### config.mk
export PLATFORM = asap7
export DESIGN_NAME = uart_cmd_decode_flat
export DESIGN_NICKNAME = d
export VERILOG_FILES = /design/src/rtl/uart_cmd_if.sv /design/src/rtl/uart_cmd_decode.sv /design/src/flat_wrapper.sv
export SDC_FILE = /design/constraint.sdc
export NUM_CORES = 1
export LEC_CHECK = 0
export ABC_AREA = 1
export BUFFER_PORTS_ARGS = -buffer_cell BUFx2_ASAP7_75t_R
export CORE_ASPECT_RATIO = 1.4
export CORE_MARGIN = 1
export CORE_UTILIZATION = 58
export CORNER = BC
export CTS_BUF_LIST = BUFx4_ASAP7_75t_R BUFx8_ASAP7_75t_R
export DETAILED_ROUTE_END_ITERATION = 10
export GPL_ROUTABILITY_DRIVEN = 0
export GPL_TIMING_DRIVEN = 0
export PLACE_DENSITY = 0.86
export SLEW_MARGIN = 20
export SYNTH_ARGS = -nofsm -noshare
export SYNTH_HDL_FRONTEND = slang
export SYNTH_SLANG_ARGS = --single-unit
export TNS_END_PERCENT = 30
### constraint.sdc
# times in ps, capacitances in fF
create_clock -name clk -period 360 [get_ports clk]
set_input_delay 72 -clock clk [delete_from_list [all_inputs] [get_ports clk]]
set_output_delay 72 -clock clk [all_outputs]
set_load 2 [all_outputs]
### src/rtl/uart_cmd_if.sv
// uart_cmd_if: groups the byte-stream input and the FIFO / trigger outputs of
// uart_cmd_decode. "master" is the side feeding bytes and observing results;
// "slave" is the decoder itself.
interface uart_cmd_if #(
    parameter int WORD_BYTES = 1
);
    logic [7:0]              rx_data;
    logic                    rx_flag;
    logic                    wr_trig;
    logic                    rd_trig;
    logic                    wfifo_wr_en;
    logic [8*WORD_BYTES-1:0] wfifo_wr_data;
    logic                    busy;
    logic                    err_timeout;
    logic                    err_chksum;

    modport master (
        output rx_data, rx_flag,
        input  wr_trig, rd_trig, wfifo_wr_en, wfifo_wr_data, busy,
               err_timeout, err_chksum
    );

    modport slave (
        input  rx_data, rx_flag,
        output wr_trig, rd_trig, wfifo_wr_en, wfifo_wr_data, busy,
               err_timeout, err_chksum
    );
endinterface

### src/rtl/uart_cmd_decode.sv
// uart_cmd_decode: parses a UART byte stream into write frames (header + payload
// bytes packed MSB-first into FIFO words) and single-byte read commands, with an
// inter-byte timeout that aborts stalled frames.
// Optional trailing XOR checksum byte: define UART_CMD_CHKSUM_EN.
module uart_cmd_decode #(
    parameter logic [7:0] WR_CMD        = 8'h55,
    parameter logic [7:0] RD_CMD        = 8'hAA,
    parameter int         PAYLOAD_BYTES = 4,
    parameter int         WORD_BYTES    = 1,
    parameter int         TIMEOUT_CYC   = 50000
) (
    input logic       clk,
    input logic       rst,
    uart_cmd_if.slave bus
);
    localparam int WW   = 8 * WORD_BYTES;
    localparam int BC_W = $clog2(PAYLOAD_BYTES) + 1;
    localparam int WC_W = $clog2(WORD_BYTES) + 1;
    localparam int TO_W = $clog2(TIMEOUT_CYC) + 1;
    localparam logic [BC_W-1:0] PB_LAST = BC_W'(PAYLOAD_BYTES - 1);
    localparam logic [WC_W-1:0] WB_LAST = WC_W'(WORD_BYTES - 1);
    // The counter fires one short of TIMEOUT_CYC-1 so that the abort pulse
    // appears exactly TIMEOUT_CYC clocks after the last accepted byte.
    localparam logic [TO_W-1:0] TO_LAST = TO_W'(TIMEOUT_CYC - 2);

`ifdef UART_CMD_CHKSUM_EN
    typedef enum logic [1:0] {IDLE, PAYLOAD, CHKSUM} state_t;
`else
    typedef enum logic {IDLE, PAYLOAD} state_t;
`endif

    state_t          state, state_nx;
    logic [BC_W-1:0] byte_cnt, byte_cnt_nx;
    logic [WC_W-1:0] word_cnt, word_cnt_nx;
    logic [TO_W-1:0] tmo_cnt, tmo_cnt_nx;
    logic [WW-1:0]   shreg, shreg_nx, sh_in;
    logic            wr_en, wr_en_nx;
    logic [WW-1:0]   wr_data, wr_data_nx;
    logic            wr_trig, wr_trig_nx;
    logic            rd_trig, rd_trig_nx;
    logic            err_to, err_to_nx;
`ifdef UART_CMD_CHKSUM_EN
    logic [7:0]      chk_acc, chk_acc_nx;
    logic            err_chk, err_chk_nx;
`else
    // Marks the cycle of the last FIFO strobe; wr_trig follows one cycle later.
    logic            done, done_nx;
`endif

    assign sh_in = (shreg << 8) | WW'(bus.rx_data);

    // State and all registered outputs; async reset clears everything incl. data.
    always_ff @(posedge clk or posedge rst) begin
        if (rst) begin
            state    <= IDLE;
            byte_cnt <= '0;
            word_cnt <= '0;
            tmo_cnt  <= '0;
            shreg    <= '0;
            wr_en    <= 1'b0;
            wr_data  <= '0;
            wr_trig  <= 1'b0;
            rd_trig  <= 1'b0;
            err_to   <= 1'b0;
`ifdef UART_CMD_CHKSUM_EN
            chk_acc  <= '0;
            err_chk  <= 1'b0;
`else
            done     <= 1'b0;
`endif
        end else begin
            state    <= state_nx;
            byte_cnt <= byte_cnt_nx;
            word_cnt <= word_cnt_nx;
            tmo_cnt  <= tmo_cnt_nx;
            shreg    <= shreg_nx;
            wr_en    <= wr_en_nx;
            wr_data  <= wr_data_nx;
            wr_trig  <= wr_trig_nx;
            rd_trig  <= rd_trig_nx;
            err_to   <= err_to_nx;
`ifdef UART_CMD_CHKSUM_EN
            chk_acc  <= chk_acc_nx;
            err_chk  <= err_chk_nx;
`else
            done     <= done_nx;
`endif
        end
    end

    // Next-state, counters, shift register and one-cycle pulse generation.
    always_comb begin
        state_nx    = state;
        byte_cnt_nx = byte_cnt;
        word_cnt_nx = word_cnt;
        tmo_cnt_nx  = tmo_cnt;
        shreg_nx    = shreg;
        wr_en_nx    = 1'b0;
        wr_data_nx  = wr_data;
        wr_trig_nx  = 1'b0;
        rd_trig_nx  = 1'b0;
        err_to_nx   = 1'b0;
`ifdef UART_CMD_CHKSUM_EN
        chk_acc_nx  = chk_acc;
        err_chk_nx  = 1'b0;
`else
        done_nx     = 1'b0;
`endif
        case (state)
            IDLE: begin
                if (bus.rx_flag) begin
                    if (bus.rx_data == WR_CMD) begin
                        state_nx    = PAYLOAD;
                        byte_cnt_nx = '0;
                        word_cnt_nx = '0;
                        tmo_cnt_nx  = '0;
                        shreg_nx    = '0;
`ifdef UART_CMD_CHKSUM_EN
                        chk_acc_nx  = '0;
`endif
                    end else if (bus.rx_data == RD_CMD) begin
                        rd_trig_nx = 1'b1;
                    end
                end
            end
            PAYLOAD: begin
`ifndef UART_CMD_CHKSUM_EN
                if (done) begin
                    // Frame finished: trigger and release busy together.
                    wr_trig_nx = 1'b1;
                    state_nx   = IDLE;
                end else
`endif
                if (bus.rx_flag) begin
                    tmo_cnt_nx  = '0;
                    shreg_nx    = sh_in;
                    byte_cnt_nx = byte_cnt + 1'b1;
`ifdef UART_CMD_CHKSUM_EN
                    chk_acc_nx  = chk_acc ^ bus.rx_data;
`endif
                    if (word_cnt == WB_LAST) begin
                        word_cnt_nx = '0;
                        wr_en_nx    = 1'b1;
                        wr_data_nx  = sh_in;
                    end else begin
                        word_cnt_nx = word_cnt + 1'b1;
                    end
                    if (byte_cnt == PB_LAST) begin
`ifdef UART_CMD_CHKSUM_EN
                        state_nx = CHKSUM;
`else
                        done_nx  = 1'b1;
`endif
                    end
                end else if (tmo_cnt == TO_LAST) begin
                    err_to_nx = 1'b1;
                    state_nx  = IDLE;
                end else begin
                    tmo_cnt_nx = tmo_cnt + 1'b1;
                end
            end
`ifdef UART_CMD_CHKSUM_EN
            CHKSUM: begin
                if (bus.rx_flag) begin
                    state_nx = IDLE;
                    if (bus.rx_data == chk_acc) wr_trig_nx = 1'b1;
                    else                        err_chk_nx = 1'b1;
                end else if (tmo_cnt == TO_LAST) begin
                    err_to_nx = 1'b1;
                    state_nx  = IDLE;
                end else begin
                    tmo_cnt_nx = tmo_cnt + 1'b1;
                end
            end
`endif
            default: state_nx = IDLE;
        endcase
    end

    assign bus.wr_trig       = wr_trig;
    assign bus.rd_trig       = rd_trig;
    assign bus.wfifo_wr_en   = wr_en;
    assign bus.wfifo_wr_data = wr_data;
    assign bus.busy          = (state != IDLE);
    assign bus.err_timeout   = err_to;
`ifdef UART_CMD_CHKSUM_EN
    assign bus.err_chksum    = err_chk;
`else
    assign bus.err_chksum    = 1'b0;
`endif
endmodule

### src/flat_wrapper.sv
// flat-port wrapper written by rule: the top's interface ports become plain ports
module uart_cmd_decode_flat 
#(
    parameter logic [7:0] WR_CMD        = 8'h55,
    parameter logic [7:0] RD_CMD        = 8'hAA,
    parameter int         PAYLOAD_BYTES = 4,
    parameter int         WORD_BYTES    = 1,
    parameter int         TIMEOUT_CYC   = 50000
)
  (clk, rst, bus_rx_data, bus_rx_flag, bus_wr_trig, bus_rd_trig, bus_wfifo_wr_en, bus_wfifo_wr_data, bus_busy, bus_err_timeout, bus_err_chksum);
  uart_cmd_if #(.WORD_BYTES(WORD_BYTES)) bus_i ();
  input logic clk;
  input logic rst;
  input wire logic [$bits(bus_i.rx_data)-1:0] bus_rx_data;
  input wire logic [$bits(bus_i.rx_flag)-1:0] bus_rx_flag;
  output wire logic [$bits(bus_i.wr_trig)-1:0] bus_wr_trig;
  output wire logic [$bits(bus_i.rd_trig)-1:0] bus_rd_trig;
  output wire logic [$bits(bus_i.wfifo_wr_en)-1:0] bus_wfifo_wr_en;
  output wire logic [$bits(bus_i.wfifo_wr_data)-1:0] bus_wfifo_wr_data;
  output wire logic [$bits(bus_i.busy)-1:0] bus_busy;
  output wire logic [$bits(bus_i.err_timeout)-1:0] bus_err_timeout;
  output wire logic [$bits(bus_i.err_chksum)-1:0] bus_err_chksum;
  assign bus_i.rx_data = bus_rx_data;
  assign bus_i.rx_flag = bus_rx_flag;
  assign bus_wr_trig = bus_i.wr_trig;
  assign bus_rd_trig = bus_i.rd_trig;
  assign bus_wfifo_wr_en = bus_i.wfifo_wr_en;
  assign bus_wfifo_wr_data = bus_i.wfifo_wr_data;
  assign bus_busy = bus_i.busy;
  assign bus_err_timeout = bus_i.err_timeout;
  assign bus_err_chksum = bus_i.err_chksum;
  uart_cmd_decode #(.WR_CMD(WR_CMD), .RD_CMD(RD_CMD), .PAYLOAD_BYTES(PAYLOAD_BYTES), .WORD_BYTES(WORD_BYTES), .TIMEOUT_CYC(TIMEOUT_CYC)) u_core (.clk(clk), .rst(rst), .bus(bus_i));
endmodule
==> results.toml, run 1 <==
[grt]
grt_max_degree = 35
grt_pass1_vias = 2080
overflow = 0
track_usage = 0.0773
grt_pass1_wl_um = 905

[die]
io_pins = 25
start_util = 0.600
coreArea_um2 = 54.6
num_rows = 32
die_w_um = 8.35
die-area_um2 = 91.0
die_h_um = 10.9

[timing]
period_needed_ps = 210
slew_violations = 0
period_share = 0.584
relSlewSlack = 0.341
setup_viol = 0
timing.fmax_mhz = 4750
hold_viol_final = 0
finClkSkew_ps = 2.83
timing.setup.tns_ps = 0
worst_pin_slew_ps = 211
rsz0062_at_grt = "false"
hold_slack_ps = 41.5

[placement]
place.detailed.hpwl_um = 419
port-buffer-count = 23

[finish]
fill_cells = 290
drive_above_1_share = 0.275
nets = 317
n_antenna_cell = 0
area_growth_pct = 17.1

[clock_network]
clk_latency_ps = 41
tritoncts = "done"
cts_buffer_depth = 2
cts-root-buf = "BUFx4"
cts.sinks = 34
cts_resized = 0
clkTransAtPathRegs_ps = 16
hold_buffers = 0
numCtsBuffers = 5
h-tree-depth = 2
cts_setup_buffers = 0

[logic_synthesis]
synthCells = 243
synth_area_um2 = 32.8
synth_cell_types = 32
syn_area_per_cell_um2 = 0.135
yosys_register_bits = 34
seq_area_frac_synth = 0.393
yosys_warnings = 1

[hold_path]
min_from = "u_core.done$_DFF_PP0_"
hold_path_end = "u_core.bus.wr_trig$_DFF_PP0_"
hold_class = "reg -> reg"
holdPathStages = 1

[worst_setup_path]
critPathCaptureType = "flip-flop"
worstPathRequired_ps = 386
r2r_slack_ps = 150
worstSetupPathType = "reg -> reg"
startpoint_type = "flip-flop"
r2r-start = "u_core.bus.busy$_DFF_PP0_"
ff2ff_path_depth = 7
rr_endpoint = "u_core.tmo_cnt[10]$_DFFE_PP0P_"
cp.arrival_ps = 237
worstPathMaxFanout = 10

[run_status]
status = "complete, no violations"

[drt]
drcViolationCount = 0
wl_m2_um = 178
wl_per_cell_um = 1.41
wl_um = 523
routed-wl-m4_um = 30
viasPerCell = 5.68
vias = 2102
drt_iter0_markers = 7
wl_m3_um = 298
drtAntennaViolNets = 0
first_pass_iters = 2

[power]
power_per_cell_area_nw_per_um2 = 9660
p_leak_uw = 0.0195
ir_drop_mv = 1.90

[job]
drv_cap = 0
report_power, final:
part	internal, uW	leakage (uW)	total, uW	switching (uW)
clock network	35.1	0.000446	81.3	46.2
registers	139	0.00358	161	22.6
logic	60.9	0.0155	128	67.0
total	235	0.0195	371	136
synthesized netlist by cell type (all sizes together):
master / number / share of area
TIEHI: 1 / 0.0013
AND4: 5 / 0.017
AOI21: 6 / 0.021
OAI21: 19 / 0.068
INV: 42 / 0.063
AND2: 7 / 0.019
OA21: 5 / 0.016
AND5: 1 / 0.0036
BUF: 7 / 0.026
AO21: 17 / 0.045
DFFASRHQN: 34 / 0.39
AND3: 5 / 0.013
TIELO: 1 / 0.0013
XNOR2: 1 / 0.0049
XOR2: 4 / 0.020
OR2: 2 / 0.0062
NOR3: 4 / 0.020
NAND3: 4 / 0.020
NAND2: 42 / 0.14
OR4: 1 / 0.0031
NOR2: 35 / 0.10
worst max path at each step:
stage,cells after the start,startpoint,end,slack (ps)
2_1_floorplan,7,bus_rx_flag,u_core.tmo_cnt[0]$_DFFE_PP0P_,161
3_3_place_gp,8,bus_rx_flag,u_core.tmo_cnt[10]$_DFFE_PP0P_,124
3_5_place_dp,8,bus_rx_flag,u_core.tmo_cnt[10]$_DFFE_PP0P_,124
4_1_cts,7,u_core.bus.busy$_DFF_PP0_,u_core.tmo_cnt[10]$_DFFE_PP0P_,150
5_1_grt,7,u_core.bus.busy$_DFF_PP0_,u_core.tmo_cnt[10]$_DFFE_PP0P_,143
6_report,7,u_core.bus.busy$_DFF_PP0_,u_core.tmo_cnt[10]$_DFFE_PP0P_,150
routing by layer:
metal,track usage,vias to the layer above,part of all wire
M4,0.0186,17,0.057
M5,0.0248,0,0.029
M3,0.174,72,0.57
M7,0,-,0
M6,0,0,0
M2,0.156,1171,0.34
M1,-,842,-
final cells by class:
class	instances	area (um^2)	share of cell area
plain buffers	7	0.860	0.0224
multi-input cells	158	16.9	0.440
tie cells	35	1.53	0.0399
inverters	42	2.06	0.0536
well taps	64	1.87	0.0486
flip-flops and latches	34	12.9	0.336
clock inverters	2	0.117	0.00304
repair buffers	23	1.68	0.0437
clock buffers	5	0.510	0.0133
cells by family (layout without fill, tap and decap cells):
group / after synthesis / in the layout / synth area share
other: 2 / 35 / 0.00267
buffers and inverters: 49 / 79 / 0.0890
flip-flops: 34 / 34 / 0.393
AND/OR/NAND/NOR: 106 / 106 / 0.340
XOR/XNOR: 5 / 5 / 0.0245
AO/OA/AOI/OAI: 47 / 47 / 0.150
critical path, stage by stage, from the launching register on:
cell	delay, ps
DFFASRHQNx1	57
AND2x2	27
NAND2x2	10
NOR3x1	20
AOI21x1	38
BUFx12f	25
NAND2x2	8
OAI21x1	6
per-stage QoR:
| stage | utilization | cells | cell area (um^2) | total power [uW] | setup slack (ps) |
|---|---|---|---|---|---|
| 2_1_floorplan | - | 276 | 34.2 | 261 | 161 |
| 3_3_place_gp | 0.692 | 363 | 37.7 | 291 | 124 |
| 3_5_place_dp | 0.692 | 363 | 37.7 | 292 | 124 |
| 4_1_cts | 0.703 | 370 | 38.4 | 373 | 150 |
| 5_1_grt | 0.703 | 370 | 38.4 | 384 | 143 |
| 6_report | 0.703 | 370 | 38.4 | 371 | 150 |
registers in the layout, summed over array words and instances, names as in the netlist:
signal	cells
u_core.bus.rd_trig	1
u_core.bus.wfifo_wr_en	1
u_core.done	1
u_core.byte_cnt	3
u_core.bus.wfifo_wr_data	8
u_core.bus.wr_trig	1
u_core.bus.err_timeout	1
u_core.tmo_cnt	17
u_core.bus.busy	1
cell usage in the layout (no fill, tap or decap), types with 2 or more instances in the layout:
master	synthesis	routed
INVx2	1	3
NAND2x2	13	13
NOR3x1	4	4
XOR2x2	4	4
NOR2x2	6	6
BUFx4f	2	2
AOI21x1	6	6
OA21x2	5	5
NAND2x1	29	29
NAND3x1	4	4
BUFx2	3	26
INVx4	2	2
DFFASRHQNx1	34	34
TIEHIx1	1	34
AO21x1	17	17
INVx3	2	2
INVx1	36	36
AND4x2	3	3
BUFx4	0	5
NOR2x1	29	29
AND3x1	5	5
OAI21x1	19	19
AND4x1	2	2
AND2x2	7	7
No activity file was read; power rests on OpenSTA's default activity.
==> run 2, diff against run 1 <==
==> constraint.sdc (replaced) <==
# times in ps, capacitances in fF
create_clock -name clk -period 214 [get_ports clk]
set_input_delay 42.8 -clock clk [delete_from_list [all_inputs] [get_ports clk]]
set_output_delay 42.8 -clock clk [all_outputs]
set_load 2 [all_outputs]
==> results.toml, run 2 (synthesized netlist as in run 1, its figures left out) <==
[drt]
wl_per_cell_um = 1.41
drt_iter0_markers = 9
wl_um = 525
drtAntennaViolNets = 0
viasPerCell = 5.63
vias = 2096
drcViolationCount = 0
first_pass_iters = 2

[worst_setup_path]
crit_family = "flip-flops"
worst_path_max_delay_cell = "DFFASRHQNx1"
critPathCaptureType = "flip-flop"
startpoint = "u_core.tmo_cnt[8]$_DFFE_PP0P_"
r2r-start = "u_core.tmo_cnt[8]$_DFFE_PP0P_"
endpoint = "u_core.tmo_cnt[1]$_DFFE_PP0P_"
worstSetupPathType = "reg -> reg"
r2r_slack_ps = 15
cp.arrival_ps = 226
rr_endpoint = "u_core.tmo_cnt[1]$_DFFE_PP0P_"
path_depth = 8
ff2ff_path_depth = 8
slowest_delay_ps = 54
startpoint_type = "flip-flop"
path_buf_inv = 2
crit_chain = "INVx1 > NAND2x1 > NOR2x1 > NAND3x1 > OAI21x1 > AOI21x1 > INVx4 > OAI21x1"
worstPathMaxFanout = 9
worstPathRequired_ps = 241
crit_path_frequent_cell = "OAI21x1"

[power]
ir_drop_mv = 3.19
power_per_cell_area_nw_per_um2 = 16200
p_leak_uw = 0.0198

[clock_network]
numCtsBuffers = 5
h-tree-depth = 2
cts.sinks = 34
cts-root-buf = "BUFx4"
cts_buffer_depth = 2
clkTransAtPathRegs_ps = 16
cts_resized = 0
tritoncts = "done"
clk_latency_ps = 41

[timing]
slew_violations = 0
timing.fmax_mhz = 5020
finClkSkew_ps = 2.89
timing.setup.tns_ps = 0
rsz0062_at_grt = "false"
period_needed_ps = 199
worst_pin_slew_ps = 211
hold_viol_final = 0
setup_viol = 0
relSlewSlack = 0.341
period_share = 0.932

[grt]
track_usage = 0.0773
grt_pass1_wl_um = 905
grt_max_degree = 35
overflow = 0
grt_pass1_vias = 2080

[placement]
port-buffer-count = 23
place.detailed.hpwl_um = 419
dp_cells = 363

[finish]
nets = 319
top_register = "u_core.tmo_cnt"
final_common_cell = "INVx1"
drive_above_1_share = 0.279
final_cell_mix = "INVx1 (36), DFFASRHQNx1 (34), TIEHIx1 (34), NOR2x1 (29), NAND2x1 (29)"
finalNonFillerCells = 372
n_antenna_cell = 0
largest_register_ff_count = 17
area_growth_pct = 17.7

[die]
io_pins = 25
die_h_um = 10.9
die_w_um = 8.35
num_rows = 32
coreArea_um2 = 54.6
start_util = 0.600
die-area_um2 = 91.0

[run_status]
status = "complete, no violations"

[job]
drv_cap = 0

[hold_path]
hold_class = "in -> reg"
-- run 2: cell types whose count changed in the layout (fill, tap and decap cells not counted), sizes merged --
cell  delta
BUF      +2
-- run 2: repair_timing --
action                                 CTS  global route
endpoints found under the hold margin    0             0
setup endpoints to repair                0             6
setup buffers                            0             2
hold buffers                             0             0
-- run 2: how the worst min path moves through the flow --
| stage | start | end | slack (ps) | cells past startpoint |
|---|---|---|---|---|
| floorplan | u_core.done$_DFF_PP0_ | u_core.bus.wr_trig$_DFF_PP0_ | 37 | 1 |
| global placement | u_core.done$_DFF_PP0_ | u_core.bus.wr_trig$_DFF_PP0_ | 41 | 1 |
| detailed placement | u_core.done$_DFF_PP0_ | u_core.bus.wr_trig$_DFF_PP0_ | 42 | 1 |
| CTS | bus_rx_data[3] | u_core.bus.wfifo_wr_data[3]$_DFFE_PP0P_ | 15 | 2 |
| global route | bus_rx_data[3] | u_core.bus.wfifo_wr_data[3]$_DFFE_PP0P_ | 15 | 2 |
| finish | bus_rx_data[3] | u_core.bus.wfifo_wr_data[3]$_DFFE_PP0P_ | 16 | 2 |
-- run 2: metrics by stage --
| stage | worst slack (ps) | total power, uW | hold WS [ps] | area (um^2) | util |
|---|---|---|---|---|---|
| after floorplan | 23.7 | 439 | 37.4 | 34.2 | - |
| after global placement | 7.50 | 489 | 41.1 | 37.7 | 0.692 |
| after detailed placement | 6.95 | 492 | 42.1 | 37.7 | 0.692 |
| after CTS | 3.79 | 627 | 15.4 | 38.4 | 0.703 |
| after global routing | 9.64 | 649 | 14.8 | 38.5 | 0.706 |
| final | 14.7 | 625 | 15.9 | 38.5 | 0.706 |
-- run 2: per-layer routing --
layer / track usage / wire length [um]
M7: 0 / 0
M6: 0 / 0
M5: 0.0248 / 15
M4: 0.0186 / 29
M3: 0.174 / 301
M2: 0.156 / 179
-- run 2: worst register-to-register path, stage delays in order, from the launching register on --
cell	delay, ps
DFFASRHQNx1	54
INVx1	19
NAND2x1	16
NOR2x1	12
NAND3x1	12
OAI21x1	17
AOI21x1	24
INVx4	18
OAI21x1	15
-- run 2: final cells by class --
class | count | area [um^2]
Buffer | 7 | 0.860
Clock buffer | 5 | 0.510
Clock inverter | 2 | 0.117
Fill cell | 290 | 16.0
Inverter | 42 | 2.06
Multi-Input combinational cell | 158 | 16.9
Sequential cell | 34 | 12.9
Tap cell | 64 | 1.87
Tie cell | 35 | 1.53
Timing Repair Buffer | 25 | 1.85
-- run 2: where the power goes --
part | internal, uW | switching (uW) | leakage, uW
sequential | 233 | 38.1 | 0.00358
clock | 59.0 | 77.0 | 0.000446
combinational | 104 | 113 | 0.0157
total | 396 | 228 | 0.0198
==> run 3, diff against run 2 <==
==> constraint.sdc (replaced) <==
# times in ps, capacitances in fF
create_clock -name clk -period 214 [get_ports clk]
set_input_delay 10.7 -clock clk [delete_from_list [all_inputs] [get_ports clk]]
set_output_delay 10.7 -clock clk [all_outputs]
set_load 2 [all_outputs]
==> results.toml, run 3 (synthesized netlist as in run 1, its figures left out) <==
[timing]
slew_violations = 0
period_needed_ps = 200
setup_viol = 0
timing.setup.tns_ps = 0
hold_slack_ps = 8.81
rsz0062_at_grt = "false"
period_share = 0.933
hold_viol_final = 0
relSlewSlack = 0.338
finClkSkew_ps = 2.83
worst_pin_slew_ps = 212
timing.fmax_mhz = 5010

[die]
die_h_um = 10.9
die_w_um = 8.35
die-area_um2 = 91.0
io_pins = 25
start_util = 0.600
coreArea_um2 = 54.6
num_rows = 32

[worst_setup_path]
startpoint_type = "flip-flop"
crit_path_frequent_cell = "OAI21x1"
worst_path_max_delay_cell = "DFFASRHQNx1"
cp.arrival_ps = 226
crit_family = "flip-flops"
startpoint = "u_core.tmo_cnt[8]$_DFFE_PP0P_"
r2r-start = "u_core.tmo_cnt[8]$_DFFE_PP0P_"
crit_chain = "INVx1 > NAND2x1 > NOR2x1 > NAND3x1 > OAI21x1 > AOI21x1 > INVx4 > OAI21x1"
critPathCaptureType = "flip-flop"
r2r_slack_ps = 14
slowest_delay_ps = 54
worstSetupPathType = "reg -> reg"
worstPathMaxFanout = 9
rr_endpoint = "u_core.tmo_cnt[0]$_DFFE_PP0P_"
worstPathRequired_ps = 241
path_buf_inv = 2
ff2ff_path_depth = 8

[finish]
n_antenna_cell = 0
drive_above_1_share = 0.319
area_growth_pct = 21.7
nets = 337
final_common_cell = "BUFx2"
final_cell_mix = "BUFx2 (44), INVx1 (36), DFFASRHQNx1 (34), TIEHIx1 (34)"
top_register = "u_core.tmo_cnt"
largest_register_ff_count = 17

[drt]
drt_iter0_markers = 37
first_pass_iters = 2
drtAntennaViolNets = 0
routed-wl-m4_um = 31
maxUsedRoutingLayer = "M5"
wl_m3_um = 328
wl_per_cell_um = 1.45
vias = 2218
drcViolationCount = 0
wl_m2_um = 189
wl_um = 564
viasPerCell = 5.69

[power]
p_leak_uw = 0.0206
power_per_cell_area_nw_per_um2 = 15900
ir_drop_mv = 3.25

[clock_network]
clkTransAtPathRegs_ps = 16
h-tree-depth = 2
tritoncts = "done"
cts-root-buf = "BUFx4"
clk_latency_ps = 41
cts_buffer_depth = 2
cts_resized = 0
numCtsBuffers = 5
cts.sinks = 34

[hold_path]
holdPathStages = 4
min_from = "bus_rx_data[0]"
hold_class = "in -> reg"
hold_path_end = "u_core.bus.wfifo_wr_data[0]$_DFFE_PP0P_"

[grt]
grt_max_degree = 35
grt_pass1_wl_um = 965
grt_pass1_vias = 2188
track_usage = 0.0828
overflow = 0

[placement]
port-buffer-count = 23
place.detailed.hpwl_um = 419

[run_status]
status = "complete, no violations"

[job]
drv_cap = 0
[run 3: worst max path at each step]
stage / endpoint / cells after the start
6_report: u_core.tmo_cnt[0]$_DFFE_PP0P_ / 8
2_1_floorplan: u_core.tmo_cnt[0]$_DFFE_PP0P_ / 7
5_1_grt: u_core.tmo_cnt[1]$_DFFE_PP0P_ / 8
3_5_place_dp: u_core.tmo_cnt[10]$_DFFE_PP0P_ / 7
4_1_cts: u_core.tmo_cnt[10]$_DFFE_PP0P_ / 7
3_3_place_gp: u_core.tmo_cnt[10]$_DFFE_PP0P_ / 7
[run 3: power breakdown]
part,switching [uW],leakage (uW),internal (uW),total [uW]
combinational,117,0.0165,109,226
clock,77.7,0.000446,59.0,137
sequential,38.9,0.00358,233,272
total,234,0.0206,402,635
[run 3: metrics by stage]
| step | power (uW) | area (um^2) | setup slack, ps | std cells | utilization |
|---|---|---|---|---|---|
| 2_1_floorplan | 439 | 34.2 | 23.7 | 276 | - |
| 3_3_place_gp | 489 | 37.7 | 10.0 | 363 | 0.692 |
| 3_5_place_dp | 492 | 37.7 | 8.15 | 363 | 0.692 |
| 4_1_cts | 634 | 39.7 | 3.79 | 388 | 0.727 |
| 5_1_grt | 658 | 39.9 | 9.64 | 390 | 0.730 |
| 6_report | 635 | 39.9 | 14.4 | 390 | 0.730 |
[run 3: layout make-up]
type                       count  area (um^2)
multi-input combinational    158         16.9
fill                         271         14.7
sequential                    34         12.9
timing repair buffer          43         3.16
inverter                      42         2.06
tap                           64         1.87
tie                           35         1.53
buffer                         7        0.860
clock buffer                   5        0.510
clock inverter                 2        0.117
[run 3: routing by layer]
metal | vias to the layer above | global-route usage
M7 | - | 0
M5 | 0 | 0.0248
M6 | 0 | 0
M2 | 1236 | 0.164
M3 | 81 | 0.191
M1 | 882 | -
M4 | 19 | 0.0186
[run 3: worst min-delay path, stage by stage]
cell and delay [ps]:
BUFx2 10, BUFx2 14, BUFx2 13, AO21x1 14
[run 3: repair_timing]
item                       CTS  global route
setup buffers                0             2
hold buffers                18             0
setup endpoints to repair    0             7
hold endpoints to repair    10             0
